## src/rtl/i2c_target_if.sv

```systemverilog
// Open-drain I2C pad bundle between a bus master model and the target.
// The target only pulls SDA low; the raw line is seen back on sda_in.
interface i2c_target_if;
    logic scl_in;
    logic sda_in;
    logic sda_oe;

    modport master (
        output scl_in,
        output sda_in,
        input  sda_oe
    );

    modport slave (
        input  scl_in,
        input  sda_in,
        output sda_oe
    );
endinterface

```

## src/rtl/i2c_target.sv

```systemverilog
// Oversampled I2C target with one device address and a small byte bank.
// Supports pointer write, auto-increment burst write and burst read.
module i2c_target #(
    parameter logic [6:0] DEV_ADDR = 7'h39,
    parameter int         AW       = 4
) (
    input  logic          clk,
    input  logic          rst,
    i2c_target_if.slave   bus,
    output logic          wr_stb,
    output logic [AW-1:0] wr_addr,
    output logic [7:0]    wr_data,
    input  logic [AW-1:0] dbg_addr,
    output logic [7:0]    dbg_data,
    output logic          busy,
    output logic          addressed
);

    typedef enum logic [3:0] {
        IDLE,
        ADDR,
        ADDR_ACK,
        PTR,
        PTR_ACK,
        WDATA,
        WDATA_ACK,
        RDATA,
        RDATA_ACK,
        IGNORE
    } state_t;

    state_t state, state_n;

    logic [2:0]    scl_q, sda_q;
    logic [2:0]    cnt, cnt_n;
    logic [7:0]    shreg, shreg_n;
    logic          rw, rw_n;
    logic [AW-1:0] ptr, ptr_n;
    logic          oe, oe_n;
    logic          busy_n, addr_n, stb_n;
    logic [AW-1:0] waddr_n;
    logic [7:0]    wdata_n;
    logic          bank_we;
    logic [7:0]    bank [2**AW];

    logic scl_s, scl_h, sda_s, sda_h;
    logic scl_rise, scl_fall, start, stop;
    logic [7:0] byte_in, rd_byte;

    assign scl_s = scl_q[1];
    assign scl_h = scl_q[2];
    assign sda_s = sda_q[1];
    assign sda_h = sda_q[2];

    assign scl_rise = scl_s & ~scl_h;
    assign scl_fall = ~scl_s & scl_h;
    assign start    = scl_s & scl_h & sda_h & ~sda_s;
    assign stop     = scl_s & scl_h & ~sda_h & sda_s;

    assign byte_in    = {shreg[6:0], sda_s};
    assign rd_byte    = bank[ptr];
    assign dbg_data   = bank[dbg_addr];
    assign bus.sda_oe = oe;

    // [0:1] synchronize the pads, [2] is the history sample for edges
    always_ff @(posedge clk or posedge rst) begin
        if (rst) begin
            scl_q <= 3'b111;
            sda_q <= 3'b111;
        end else begin
            scl_q <= {scl_q[1:0], bus.scl_in};
            sda_q <= {sda_q[1:0], bus.sda_in};
        end
    end

    always_ff @(posedge clk or posedge rst) begin
        if (rst) begin
            state     <= IDLE;
            cnt       <= '0;
            shreg     <= '0;
            rw        <= 1'b0;
            ptr       <= '0;
            oe        <= 1'b0;
            busy      <= 1'b0;
            addressed <= 1'b0;
            wr_stb    <= 1'b0;
            wr_addr   <= '0;
            wr_data   <= '0;
            for (int i = 0; i < 2**AW; i++) begin
                bank[i] <= '0;
            end
        end else begin
            state     <= state_n;
            cnt       <= cnt_n;
            shreg     <= shreg_n;
            rw        <= rw_n;
            ptr       <= ptr_n;
            oe        <= oe_n;
            busy      <= busy_n;
            addressed <= addr_n;
            wr_stb    <= stb_n;
            wr_addr   <= waddr_n;
            wr_data   <= wdata_n;
            if (bank_we) begin
                bank[waddr_n] <= wdata_n;
            end
        end
    end

    always_comb begin
        state_n = state;
        cnt_n   = cnt;
        shreg_n = shreg;
        rw_n    = rw;
        ptr_n   = ptr;
        oe_n    = oe;
        busy_n  = busy;
        addr_n  = addressed;
        stb_n   = 1'b0;
        waddr_n = wr_addr;
        wdata_n = wr_data;
        bank_we = 1'b0;

        if (start) begin
            state_n = ADDR;
            cnt_n   = '0;
            oe_n    = 1'b0;
            busy_n  = 1'b1;
            addr_n  = 1'b0;
        end else if (stop) begin
            state_n = IDLE;
            oe_n    = 1'b0;
            busy_n  = 1'b0;
            addr_n  = 1'b0;
        end else begin
            unique case (state)
                ADDR: begin
                    if (scl_rise) begin
                        shreg_n = byte_in;
                        cnt_n   = cnt + 3'd1;
                        if (cnt == 3'd7) begin
                            if (byte_in[7:1] == DEV_ADDR) begin
                                addr_n  = 1'b1;
                                rw_n    = byte_in[0];
                                state_n = ADDR_ACK;
                            end else begin
                                state_n = IGNORE;
                            end
                        end
                    end
                end
                PTR: begin
                    if (scl_rise) begin
                        shreg_n = byte_in;
                        cnt_n   = cnt + 3'd1;
                        if (cnt == 3'd7) begin
                            ptr_n   = byte_in[AW-1:0];
                            state_n = PTR_ACK;
                        end
                    end
                end
                WDATA: begin
                    if (scl_rise) begin
                        shreg_n = byte_in;
                        cnt_n   = cnt + 3'd1;
                        if (cnt == 3'd7) begin
                            bank_we = 1'b1;
                            stb_n   = 1'b1;
                            waddr_n = ptr;
                            wdata_n = byte_in;
                            ptr_n   = ptr + AW'(1);
                            state_n = WDATA_ACK;
                        end
                    end
                end
                // cnt 0: first fall pulls ACK; cnt 1: second fall ends it
                ADDR_ACK, PTR_ACK, WDATA_ACK: begin
                    if (scl_fall) begin
                        if (cnt == 3'd0) begin
                            oe_n  = 1'b1;
                            cnt_n = 3'd1;
                        end else begin
                            oe_n  = 1'b0;
                            cnt_n = '0;
                            if (state == ADDR_ACK && rw) begin
                                shreg_n = rd_byte;
                                ptr_n   = ptr + AW'(1);
                                oe_n    = ~rd_byte[7];
                                cnt_n   = 3'd1;
                                state_n = RDATA;
                            end else if (state == ADDR_ACK) begin
                                state_n = PTR;
                            end else begin
                                state_n = WDATA;
                            end
                        end
                    end
                end
                // cnt counts bits already driven; wraps to 0 after the 8th
                RDATA: begin
                    if (scl_fall) begin
                        if (cnt == 3'd0) begin
                            oe_n    = 1'b0;
                            state_n = RDATA_ACK;
                        end else begin
                            oe_n    = ~shreg[6];
                            shreg_n = {shreg[6:0], 1'b0};
                            cnt_n   = cnt + 3'd1;
                        end
                    end
                end
                RDATA_ACK: begin
                    if (scl_rise) begin
                        if (sda_s) begin
                            oe_n    = 1'b0;
                            state_n = IGNORE;
                        end else begin
                            cnt_n = 3'd1;
                        end
                    end else if (scl_fall && cnt == 3'd1) begin
                        shreg_n = rd_byte;
                        ptr_n   = ptr + AW'(1);
                        oe_n    = ~rd_byte[7];
                        cnt_n   = 3'd1;
                        state_n = RDATA;
                    end
                end
                IDLE, IGNORE: begin
                    oe_n = 1'b0;
                end
                default: begin
                    oe_n    = 1'b0;
                    state_n = IDLE;
                end
            endcase
        end
    end

endmodule

```

## src/flat_wrapper.sv

```systemverilog
// flat-port wrapper written by rule: the top's interface ports become plain ports
module i2c_target_flat 
#(
    parameter logic [6:0] DEV_ADDR = 7'h39,
    parameter int         AW       = 4
)
  (clk, rst, wr_stb, wr_addr, wr_data, dbg_addr, dbg_data, busy, addressed, bus_scl_in, bus_sda_in, bus_sda_oe);
  i2c_target_if bus_i ();
  input  logic clk;
  input  logic rst;
  output logic wr_stb;
  output logic [AW-1:0] wr_addr;
  output logic [7:0] wr_data;
  input  logic [AW-1:0] dbg_addr;
  output logic [7:0] dbg_data;
  output logic busy;
  output logic addressed;
  input wire logic [$bits(bus_i.scl_in)-1:0] bus_scl_in;
  input wire logic [$bits(bus_i.sda_in)-1:0] bus_sda_in;
  output wire logic [$bits(bus_i.sda_oe)-1:0] bus_sda_oe;
  assign bus_i.scl_in = bus_scl_in;
  assign bus_i.sda_in = bus_sda_in;
  assign bus_sda_oe = bus_i.sda_oe;
  i2c_target #(.DEV_ADDR(DEV_ADDR), .AW(AW)) u_core (.clk(clk), .rst(rst), .bus(bus_i), .wr_stb(wr_stb), .wr_addr(wr_addr), .wr_data(wr_data), .dbg_addr(dbg_addr), .dbg_data(dbg_data), .busy(busy), .addressed(addressed));
endmodule
```

## config.mk

```make
export PLATFORM = asap7
export DESIGN_NAME = i2c_target_flat
export DESIGN_NICKNAME = d
export VERILOG_FILES = /design/src/rtl/i2c_target_if.sv /design/src/rtl/i2c_target.sv /design/src/flat_wrapper.sv
export SDC_FILE = /design/constraint.sdc
export NUM_CORES = 1
export LEC_CHECK = 0
export BUFFER_PORTS_ARGS = -buffer_cell BUFx2_ASAP7_75t_R
export CORE_MARGIN = 2
export CORE_UTILIZATION = 51
export CORNER = TC
export DETAILED_ROUTE_END_ITERATION = 16
export MAX_ROUTING_LAYER = M5
export PLACE_DENSITY = 0.81
export RECOVER_POWER = 25
export SLEW_MARGIN = 20
export SYNTH_ARGS = -nofsm -noshare
export SYNTH_HDL_FRONTEND = slang
export SYNTH_SLANG_ARGS = --single-unit
```

## constraint.sdc

```tcl
# times in ps, capacitances in fF
create_clock -name clk -period 786 [get_ports clk]
set_input_delay 117.9 -clock clk [delete_from_list [all_inputs] [get_ports clk]]
set_output_delay 117.9 -clock clk [all_outputs]
set_load 2 [all_outputs]
```

# Yosys cells after proc, flatten, opt, wreduce, memory -nomap -nowiden
# Cells that the tools add are included.
# W data, S select, Z words.
word_totals:
  reg_bits: 169
  input_bits: 8
  output_inout_bits: 24
classes:
  n_addsub: 2
  n_lt_le_gt_ge: 4
  n_eq_ne: 45
  mux: 93
  n_bitwise: 18
  n_reduce_logical: 23
op_table:
  columns: ["cell", "count"]
  rows:
  - ["$bwmux W128", 1]
  - ["$mux W4", 31]
  - ["$mux W8", 10]
  - ["$bmux W8 S4", 2]
  - ["$mux W7", 8]
  - ["$ne A4 B1 Y1 const B", 10]
  - ["$mux W3", 11]
  - ["$demux W8 S4", 1]
  - ["$pmux W4 S7", 1]
  - ["$pmux W7 S4", 1]
  - ["$mux W1", 24]
  - ["$ne A2 B1 Y1 const B", 10]
  - ["$eq A4 B3 Y1 const B", 4]
  - ["$pmux W4 S4", 1]
  - ["$ge A5 B5 Y1 const B", 3]
  - ["$ne A3 B1 Y1 const B", 5]
  - ["$not A4 Y5", 3]
  - ["$reduce_and A13 Y1", 1]
  - ["$pmux W3 S4", 1]
  - ["$reduce_and A12 Y1", 1]
  - ["$reduce_bool A3 Y1", 4]
  - ["$reduce_and A11 Y1", 1]
  - ["$eq A4 B2 Y1 const B", 2]
  - ["$eq A4 B4 Y1 const B", 2]
  - ["other kinds (28)", 47]

# Logic depth before layout (Yosys ltp)
# Gate-level depths: netlist (run 1).
logic_depth:
  ltp_word: 12
  depth_mapped: 10

# Least setup slack after synthesis (run 1)
# No wires, ideal clock.
synth_timing:
  path_kind: "input -> output"
  startpoint: "input dbg_addr[1]"
  endpoint: "output dbg_data[6]"
  t_arrival_ps: 331.2
  setup_slack_ps: 336.9
  path_stages: 7
  path_buffers: 3
  cell_sequence: "BUFx2 > BUFx2 > BUFx2 > OA211x2 > OR3x1 > OA211x2 > AO21x1"
synth_between:
  elab_chain_cells: 4
synth_lines:
  columns: ["element", "line", "rtl"]
  rows:
  - ["start: declaration", "flat_wrapper.sv:14", "input logic [AW-1:0] dbg_addr;"]
  - ["$not A4 Y5 (implied by the code)", "i2c_target.sv:62", "assign dbg_data = bank[dbg_addr];"]
  - ["$bmux W8 S4", "i2c_target.sv:62", null]
  - ["$mux W8 (implied by the code) (2 in a row)", "i2c_target.sv:62", null]
  - ["end: declaration", "flat_wrapper.sv:15", "output logic [7:0] dbg_data;"]
# No other way between the ends. The select of a mux whose other input is x is not followed.

# Worst setup path after layout (run 1)
layout_timing:
  startpoint: "input dbg_addr[1]"
  endpoint: "output dbg_data[7]"
# Same word-level chain as after synthesis.

==> out/qor.csv, run 1 <==
stage,metric,value,unit
clock_network,"Clk Latency, worst-skew pair",89,ps
drt,first-iteration detailed-routing DRC count,401,
logic_synthesis,"FFs w/ async S/R, synth",100,%
power,P_leak,127,nW
drt,total vias in the final route,11585,
sta,Max Slew Vio Count,44,
sta,RSZ-0062 raised after global routing,false,
grt,first-pass GRT wire length,5640,um
sta,final hold violation count,0,
sta,fin crit period,578,ps
placed_design,count of input and output buffers,31,
logic_synthesis,yosys warns,1,
power,pwr/cell area,5190,nW/um^2
clock_network,Max clock buf depth,2,
critical_path,Worst Path Arrival,460,ps
critical_path,CP endpoint kind,primary output,
sta,final worst path period share,73.5,%
sta,setup tns final,0,ps
finish,Layout Utilization,56.1,%
floorplanning,Starting Density,52.3,%
clock_network,H-tree depth,4,
worst_hold_path,hold path cells,1,
drt,M2 Wirelength,1240,um
critical_path,worst r2r src,u_core.ptr[2]$_DFFE_PP0P_,
clock_network,setup bufs post-CTS,0,
drt,DR WL/cell,2.47,um
logic_synthesis,synthesized area per cell,0.131,um^2
critical_path,worst r2r dst,u_core.bank[18]$_DFFE_PP0P_,
grt,total gr overflow,0,
sta,Slew @ Worst Pin,390,ps
outcome,failing checks,slew limit,
floorplanning,die area,468,um^2
outcome,status,"complete, but fails checks",
logic_synthesis,Mapped Cells,1209,
placed_design,RePlAce Congestion,0.641,
grt,number of global-route vias before repair,10143,
logic_synthesis,Netlist cell types,37,
clock_network,CTS sink count,169,
critical_path,"Req. time, crit path",668,ps
drt,drt total wl,3640,um
finish,fraction of layout cells with a size suffix above 1,29.4,%
logic_synthesis,Synth Register Bits,169,
placed_design,Post-Place Cells,1440,
power,Sw Share,44.3,%
finish,area grow syn2layout,7.32,%
logic_synthesis,prevailing post-synth register cell,DFFASRHQNx1,
critical_path,reg2reg path depth,5,
finish,final non-filler cell total,1474,
drt,routed length on M4,418,um
placed_design,post-place setup slack,215,ps
sta,Worst Hold Slack,32.3,ps
placed_design,dpl hpwl,2400,um
logic_synthesis,top post-synthesis cells by area,"DFFASRHQNx1, NAND2x1, OA21x2",
logic_synthesis,top-area cell type share of the netlist area,40.4,%
floorplanning,DIE WIDTH,21.6,um
drt,vias per inst,7.86,
finish,fin area,170,um^2
logic_synthesis,most instantiated library cell after synthesis,NAND2x1,
critical_path,Crit Path Max Fanout,40,
critical_path,R2R Setup Slk,317,ps
finish,Final #Nets,1341,
grt,total global-route track usage,12.3,%
sta,Slew headroom,-21.8,%
logic_synthesis,synthesized area,159,um^2
grt,largest net degree at the start of global routing,128,
drt,DR pass1 iterations,4,
sta,Final setup viols,0,
power,Power Total,0.883,mW
logic_synthesis,leading area contributor after synthesis,DFFASRHQNx1,
drt,M3 routed WL,1880,um
logic_synthesis,Synth top cells by count,"NAND2x1, DFFASRHQNx1, OA21x2",
power,maximum VDD drop,3.04,mV
drt,DRT antenna net count,0,
floorplanning,die height,21.6,um
power,clock power share,24.6,%
job,Max Cap Viol,0,
clock_network,clk slew on worst S/H paths,17,ps
worst_hold_path,Hold Path Class,in -> reg,
sta,maximum clock rate,1.73,GHz
finish,Fillers,1548,
floorplanning,Site Rows,64,
drt,drc violations,0,
floorplanning,core area,303,um^2
critical_path,Critical Path Start Type,input pin,
critical_path,kind of critical path,in -> out,
logic_synthesis,sequential-to-total area share from yosys stat,40.4,%
worst_hold_path,Worst Min Path Start,bus_scl_in,
power,Sw Pwr,0.391,mW
floorplanning,io pins,32,
sta,skew final,7.57,ps
clock_network,Root Driver,BUFx4,
placed_design,Placed Area,164,um^2
finish,register area,64.1,um^2
power,share of power burned in registers,24.1,%
finish,diode count,0,
power,Int Power,0.492,mW
power,Combinational Power Share,51.3,%
clock_network,post-CTS sizing,0,
worst_hold_path,worst hold endpoint,u_core.scl_q[0]$_DFF_PP1_,
clock_network,cts bufs inserted,17,
sta,setup ws final,208,ps
drt,highest routed layer,M5,
finish,area of the multi-input gates,80.5,um^2
clock_network,CTS tree,done,
clock_network,hold-fix buffers at CTS,0,
-- worst max path at each step --
| stage | startpoint | to | slack [ps] | depth (start not counted) |
|---|---|---|---|---|
| 2_1_floorplan | rst | u_core.scl_q[0]$_DFF_PP1_ | 17 | 1 |
| 3_3_place_gp | dbg_addr[1] | dbg_data[7] | 222 | 7 |
| 3_5_place_dp | dbg_addr[1] | dbg_data[7] | 215 | 7 |
| 4_1_cts | dbg_addr[1] | dbg_data[7] | 214 | 7 |
| 5_1_grt | dbg_addr[1] | dbg_data[7] | 200 | 7 |
| 6_report | dbg_addr[1] | dbg_data[7] | 208 | 7 |
-- logic make-up (layout without fill, tap and decap cells) --
logic type | after synthesis | in the layout | synth area share, %
AOI/OAI and AO/OA | 404 | 404 | 27.6
xor gates and xnor gates | 2 | 2 | 0.202
buffers and inverters | 223 | 192 | 8.88
DFF | 169 | 169 | 40.4
other | 1 | 169 | 0.0276
and+or+nand+nor | 410 | 410 | 22.9
-- worst max-delay path: stages --
cell	delay [ps]
BUFx3	52
INVx1	91
OA211x2	72
OR3x1	29
OA211x2	35
AO21x1	26
BUFx2	24
-- registers in the layout, summed over array words and instances, names as in the netlist --
name / flops
u_core.sda_q: 3
u_core.bank: 128
u_core.wr_stb: 1
u_core.wr_data: 8
u_core.rw: 1
u_core.bus.sda_oe: 1
u_core.scl_q: 3
u_core.cnt: 3
u_core.addressed: 1
u_core.shreg: 7
u_core.state: 4
u_core.busy: 1
u_core.ptr: 4
u_core.wr_addr: 4
-- power groups by stage --
stage | Clock, mW | Combinational (mW) | Sequential, mW
floorplan | 0 | 0.418 | 0.195
global placement | 0 | 0.440 | 0.216
detailed placement | 0 | 0.444 | 0.216
CTS | 0.219 | 0.445 | 0.212
global route | 0.226 | 0.469 | 0.214
finish | 0.217 | 0.453 | 0.213
-- cell usage in the layout, fill, tap and decap left out, drive strengths merged --
cell type / count
AO31: 1
OAI21: 7
NAND2: 233
INV: 130
AO221: 8
CKINVDC: 4
AND3: 9
BUF: 58
DFFASRHQN: 169
AOI211: 1
TIEHI: 169
NOR3: 1
AO211: 1
XNOR2: 2
OR3: 60
AO33: 1
AOI21: 11
AND4: 2
OR5: 5
OAI22: 3
AO22: 2
OA22: 1
AOI221: 8
OR2: 15
OA211: 102
NOR2: 32
AOI22: 5
AND2: 38
OA21: 161
AO32: 6
OR4: 15
AO21: 86
-- metal layers --
layer	global-route usage, %	vias to the layer above
M6	-	0
M1	-	4179
M5	2.04	0
M3	19.9	869
M2	22.1	6461
M4	1.74	76
M7	-	-
-- area by class of cell --
class	instances	area share (%)
tap	128	2.19
inverter	121	3.16
multi-input combinational	816	47.3
clock inverter	13	1.28
timing repair buffer	39	1.97
clock buffer	19	2.18
sequential	169	37.6
tie	169	4.34
Note: power is estimated with default switching activity, not from simulation.
==> run 2: changes to the inputs <==
--- a/config.mk
+++ b/config.mk
@@ -11,7 +11,7 @@
 export CORNER = TC
 export DETAILED_ROUTE_END_ITERATION = 16
 export MAX_ROUTING_LAYER = M5
-export PLACE_DENSITY = 0.81
+export PLACE_DENSITY = 0.79
 export RECOVER_POWER = 25
 export SLEW_MARGIN = 20
 export SYNTH_ARGS = -nofsm -noshare
==> constraint.sdc (replaced) <==
# times in ps, capacitances in fF
create_clock -name clk -period 550 [get_ports clk]
set_input_delay 82.5 -clock clk [delete_from_list [all_inputs] [get_ports clk]]
set_output_delay 82.5 -clock clk [all_outputs]
set_load 2 [all_outputs]
==> run 2 against run 1 <==
Against the previous run:
- the run still ends with slew limit unresolved
- sequential power rose by 34%
- setup slack got worse by 120 ps
- final area shrank 0.18%
- total power rose by 44%
- wire length grew 4.3%
- critical path depth is the same
- die area unchanged
- global-route usage is 0.32 points higher
- highest routed layer unchanged
==> out/qor.csv, run 2 (synthesis results as in run 1) <==
stage,metric,value,unit,change
critical_path,Worst Path Arrival,384,ps,-76 ps
power,pwr/cell area,7500,nW/um^2,+45%
floorplanning,Site Rows,64,,unchanged
clock_network,CTS tree,done,,
floorplanning,die area,468,um^2,unchanged
floorplanning,io pins,32,,unchanged
sta,RSZ-0062 raised after global routing,false,,
drt,DRT antenna net count,0,,unchanged
placed_design,RePlAce Congestion,0.718,,+12%
sta,Max Slew Vio Count,82,,+86%
critical_path,R2R Setup Slk,85,ps,-232 ps
critical_path,critical path depth in cells,7,,unchanged
drt,drc violations,0,,unchanged
clock_network,cts bufs inserted,17,,unchanged
clock_network,CTS sink count,169,,unchanged
critical_path,Slowest cell on crit path,INVx1,,
sta,maximum clock rate,2.14,GHz,
sta,Slew @ Worst Pin,408,ps,+17.9 ps
placed_design,post-place setup slack,89.6,ps,-126 ps
critical_path,Critical Path Start Type,input pin,,
power,P_leak,127,nW,+0.31%
critical_path,WP buf/inv,3,,unchanged
outcome,failing checks,slew limit,,
critical_path,kind of critical path,in -> out,,
critical_path,"Req. time, crit path",468,ps,-201 ps
sta,final worst path period share,84.9,%,
sta,fin crit period,467,ps,
clock_network,post-CTS sizing,0,,unchanged
outcome,status,"complete, but fails checks",,
placed_design,count of input and output buffers,31,,unchanged
critical_path,reg2reg path depth,6,,+1
finish,area grow syn2layout,7.13,%,
grt,grt M2 use,22.2,%,+0.083 points
critical_path,worst-path cell chain,"BUFx2, INVx1, OA211x2, OR3x1, OA211x2, AO21x1, BUFx2",,
sta,setup tns final,0,ps,unchanged
clock_network,hold-fix buffers at CTS,2,,+2
drt,drt total wl,3790,um,+4.3%
drt,DR pass1 iterations,4,,unchanged
critical_path,CP peak stage delay,71,ps,-20 ps
clock_network,H-tree depth,4,,unchanged
clock_network,clk slew on worst S/H paths,17,ps,about the same
drt,DR WL/cell,2.57,um,+4.0%
critical_path,worst r2r src,u_core.state[3]$_DFFE_PP0P_,,
finish,diode count,0,,unchanged
finish,Biggest register,u_core.bank,,
drt,first-iteration detailed-routing DRC count,403,,+0.50%
grt,largest net degree at the start of global routing,103,,-20%
finish,Fillers,1515,,-2.1%
sta,Slew headroom,-27.3,%,-5.6 points
sta,final hold violation count,0,,unchanged
grt,M3 Track Usage GR,20.3,%,+0.38 points
grt,total gr overflow,0,,unchanged
critical_path,CP endpoint kind,primary output,,
job,Max Cap Viol,0,,unchanged
finish,fraction of layout cells with a size suffix above 1,29.6,%,+0.21 points
clock_network,Max clock buf depth,2,,unchanged
grt,first-pass GRT wire length,5690,um,+0.99%
grt,M4 Use GR,2.09,%,+0.35 points
clock_network,setup bufs post-CTS,0,,unchanged
placed_design,dpl hpwl,2570,um,+7.2%
drt,total vias in the final route,11773,,+1.6%
critical_path,worst r2r dst,u_core.bank[40]$_DFFE_PP0P_,,
clock_network,"Clk Latency, worst-skew pair",88,ps,-2 ps
floorplanning,DIE WIDTH,21.6,um,unchanged
grt,number of global-route vias before repair,10113,,-0.30%
finish,"most common cell after layout, fill and taps aside",NAND2x1,,
sta,setup ws final,83.2,ps,-125 ps
grt,Most Crowded Layer GR,M2,,
critical_path,Crit Path Max Fanout,23,,-43%
drt,vias per inst,7.97,,+1.3%
clock_network,Root Driver,BUFx4,,
sta,skew final,6.74,ps,-0.824 ps
critical_path,Setup crit end,dbg_data[0],,
worst_hold_path,Hold Path Class,in -> reg,,
power,maximum VDD drop,4.00,mV,+32%
grt,total global-route track usage,12.6,%,+0.32 points
critical_path,Worst Setup SP,dbg_addr[0],,
finish,max reg flops,128,,unchanged
critical_path,cell family with most CP delay,buffers and inverters,,
floorplanning,core area,303,um^2,unchanged
finish,Regs by FF count,"u_core.bank (128), u_core.wr_data (8), u_core.shreg (7)",,
floorplanning,die height,21.6,um,unchanged
finish,Final #Nets,1345,,+0.30%
sta,Final setup viols,0,,unchanged
finish,most frequent cells in the layout,"NAND2x1, DFFASRHQNx1, TIEHIx1",,
floorplanning,Starting Density,52.3,%,unchanged
[run 2: cell count changes in the layout (fill, tap and decap cells not counted), sizes merged]
cell     delta
BUF         +7
CKINVDC     -3
[run 2: area by class of cell]
| type | instances | area (um^2) | share of cell area [%] |
|---|---|---|---|
| inverters | 121 | 5.38 | 3.17 |
| repair buffers | 43 | 3.44 | 2.02 |
| multi-input cells | 816 | 80.5 | 47.3 |
| well taps | 128 | 3.73 | 2.20 |
| clock inverters | 10 | 1.20 | 0.703 |
| clock buffers | 22 | 4.30 | 2.53 |
| tie cells | 169 | 7.39 | 4.35 |
| flip-flops and latches | 169 | 64.1 | 37.7 |
[run 2: per-stage QoR]
step / instances / instance area, um^2 / hold slack [ps] / utilization, % / power (mW)
3_5_place_dp: 1444 / 164 / 48.7 / 54.2 / 0.948
2_1_floorplan: 1377 / 166 / 46.6 / - / 0.876
6_report: 1478 / 170 / 13.8 / 56.0 / 1.27
3_3_place_gp: 1444 / 164 / 47.4 / 54.2 / 0.942
5_1_grt: 1478 / 170 / 9.79 / 56.0 / 1.31
4_1_cts: 1478 / 170 / 10.0 / 56.1 / 1.27
[run 2: routing by layer]
metal  routed length (um)  up-vias
M3                   1950     1005
M6                      0        0
M4                    487       91
M5                    128        0
M7                      0        -
M2                   1230     6490
M1                      -     4187
[run 2: report_power, final]
group / total [mW] / internal, mW / switching [mW]
Combinational: 0.670 / 0.295 / 0.375
Clock: 0.320 / 0.171 / 0.149
Sequential: 0.285 / 0.255 / 0.0304
[run 2: worst min path at each step]
stage | slack, ps | cells past startpoint | to | startpoint
after CTS | 10 | 2 | u_core.bank[99]$_DFFE_PP0P_ | rst
after detailed placement | 49 | 1 | u_core.scl_q[1]$_DFF_PP1_ | u_core.scl_q[0]$_DFF_PP1_
after global placement | 47 | 1 | u_core.scl_q[1]$_DFF_PP1_ | u_core.scl_q[0]$_DFF_PP1_
after global routing | 10 | 2 | u_core.scl_q[0]$_DFF_PP1_ | bus_scl_in
after floorplan | 47 | 1 | u_core.scl_q[1]$_DFF_PP1_ | u_core.scl_q[0]$_DFF_PP1_
final | 14 | 2 | u_core.scl_q[0]$_DFF_PP1_ | bus_scl_in
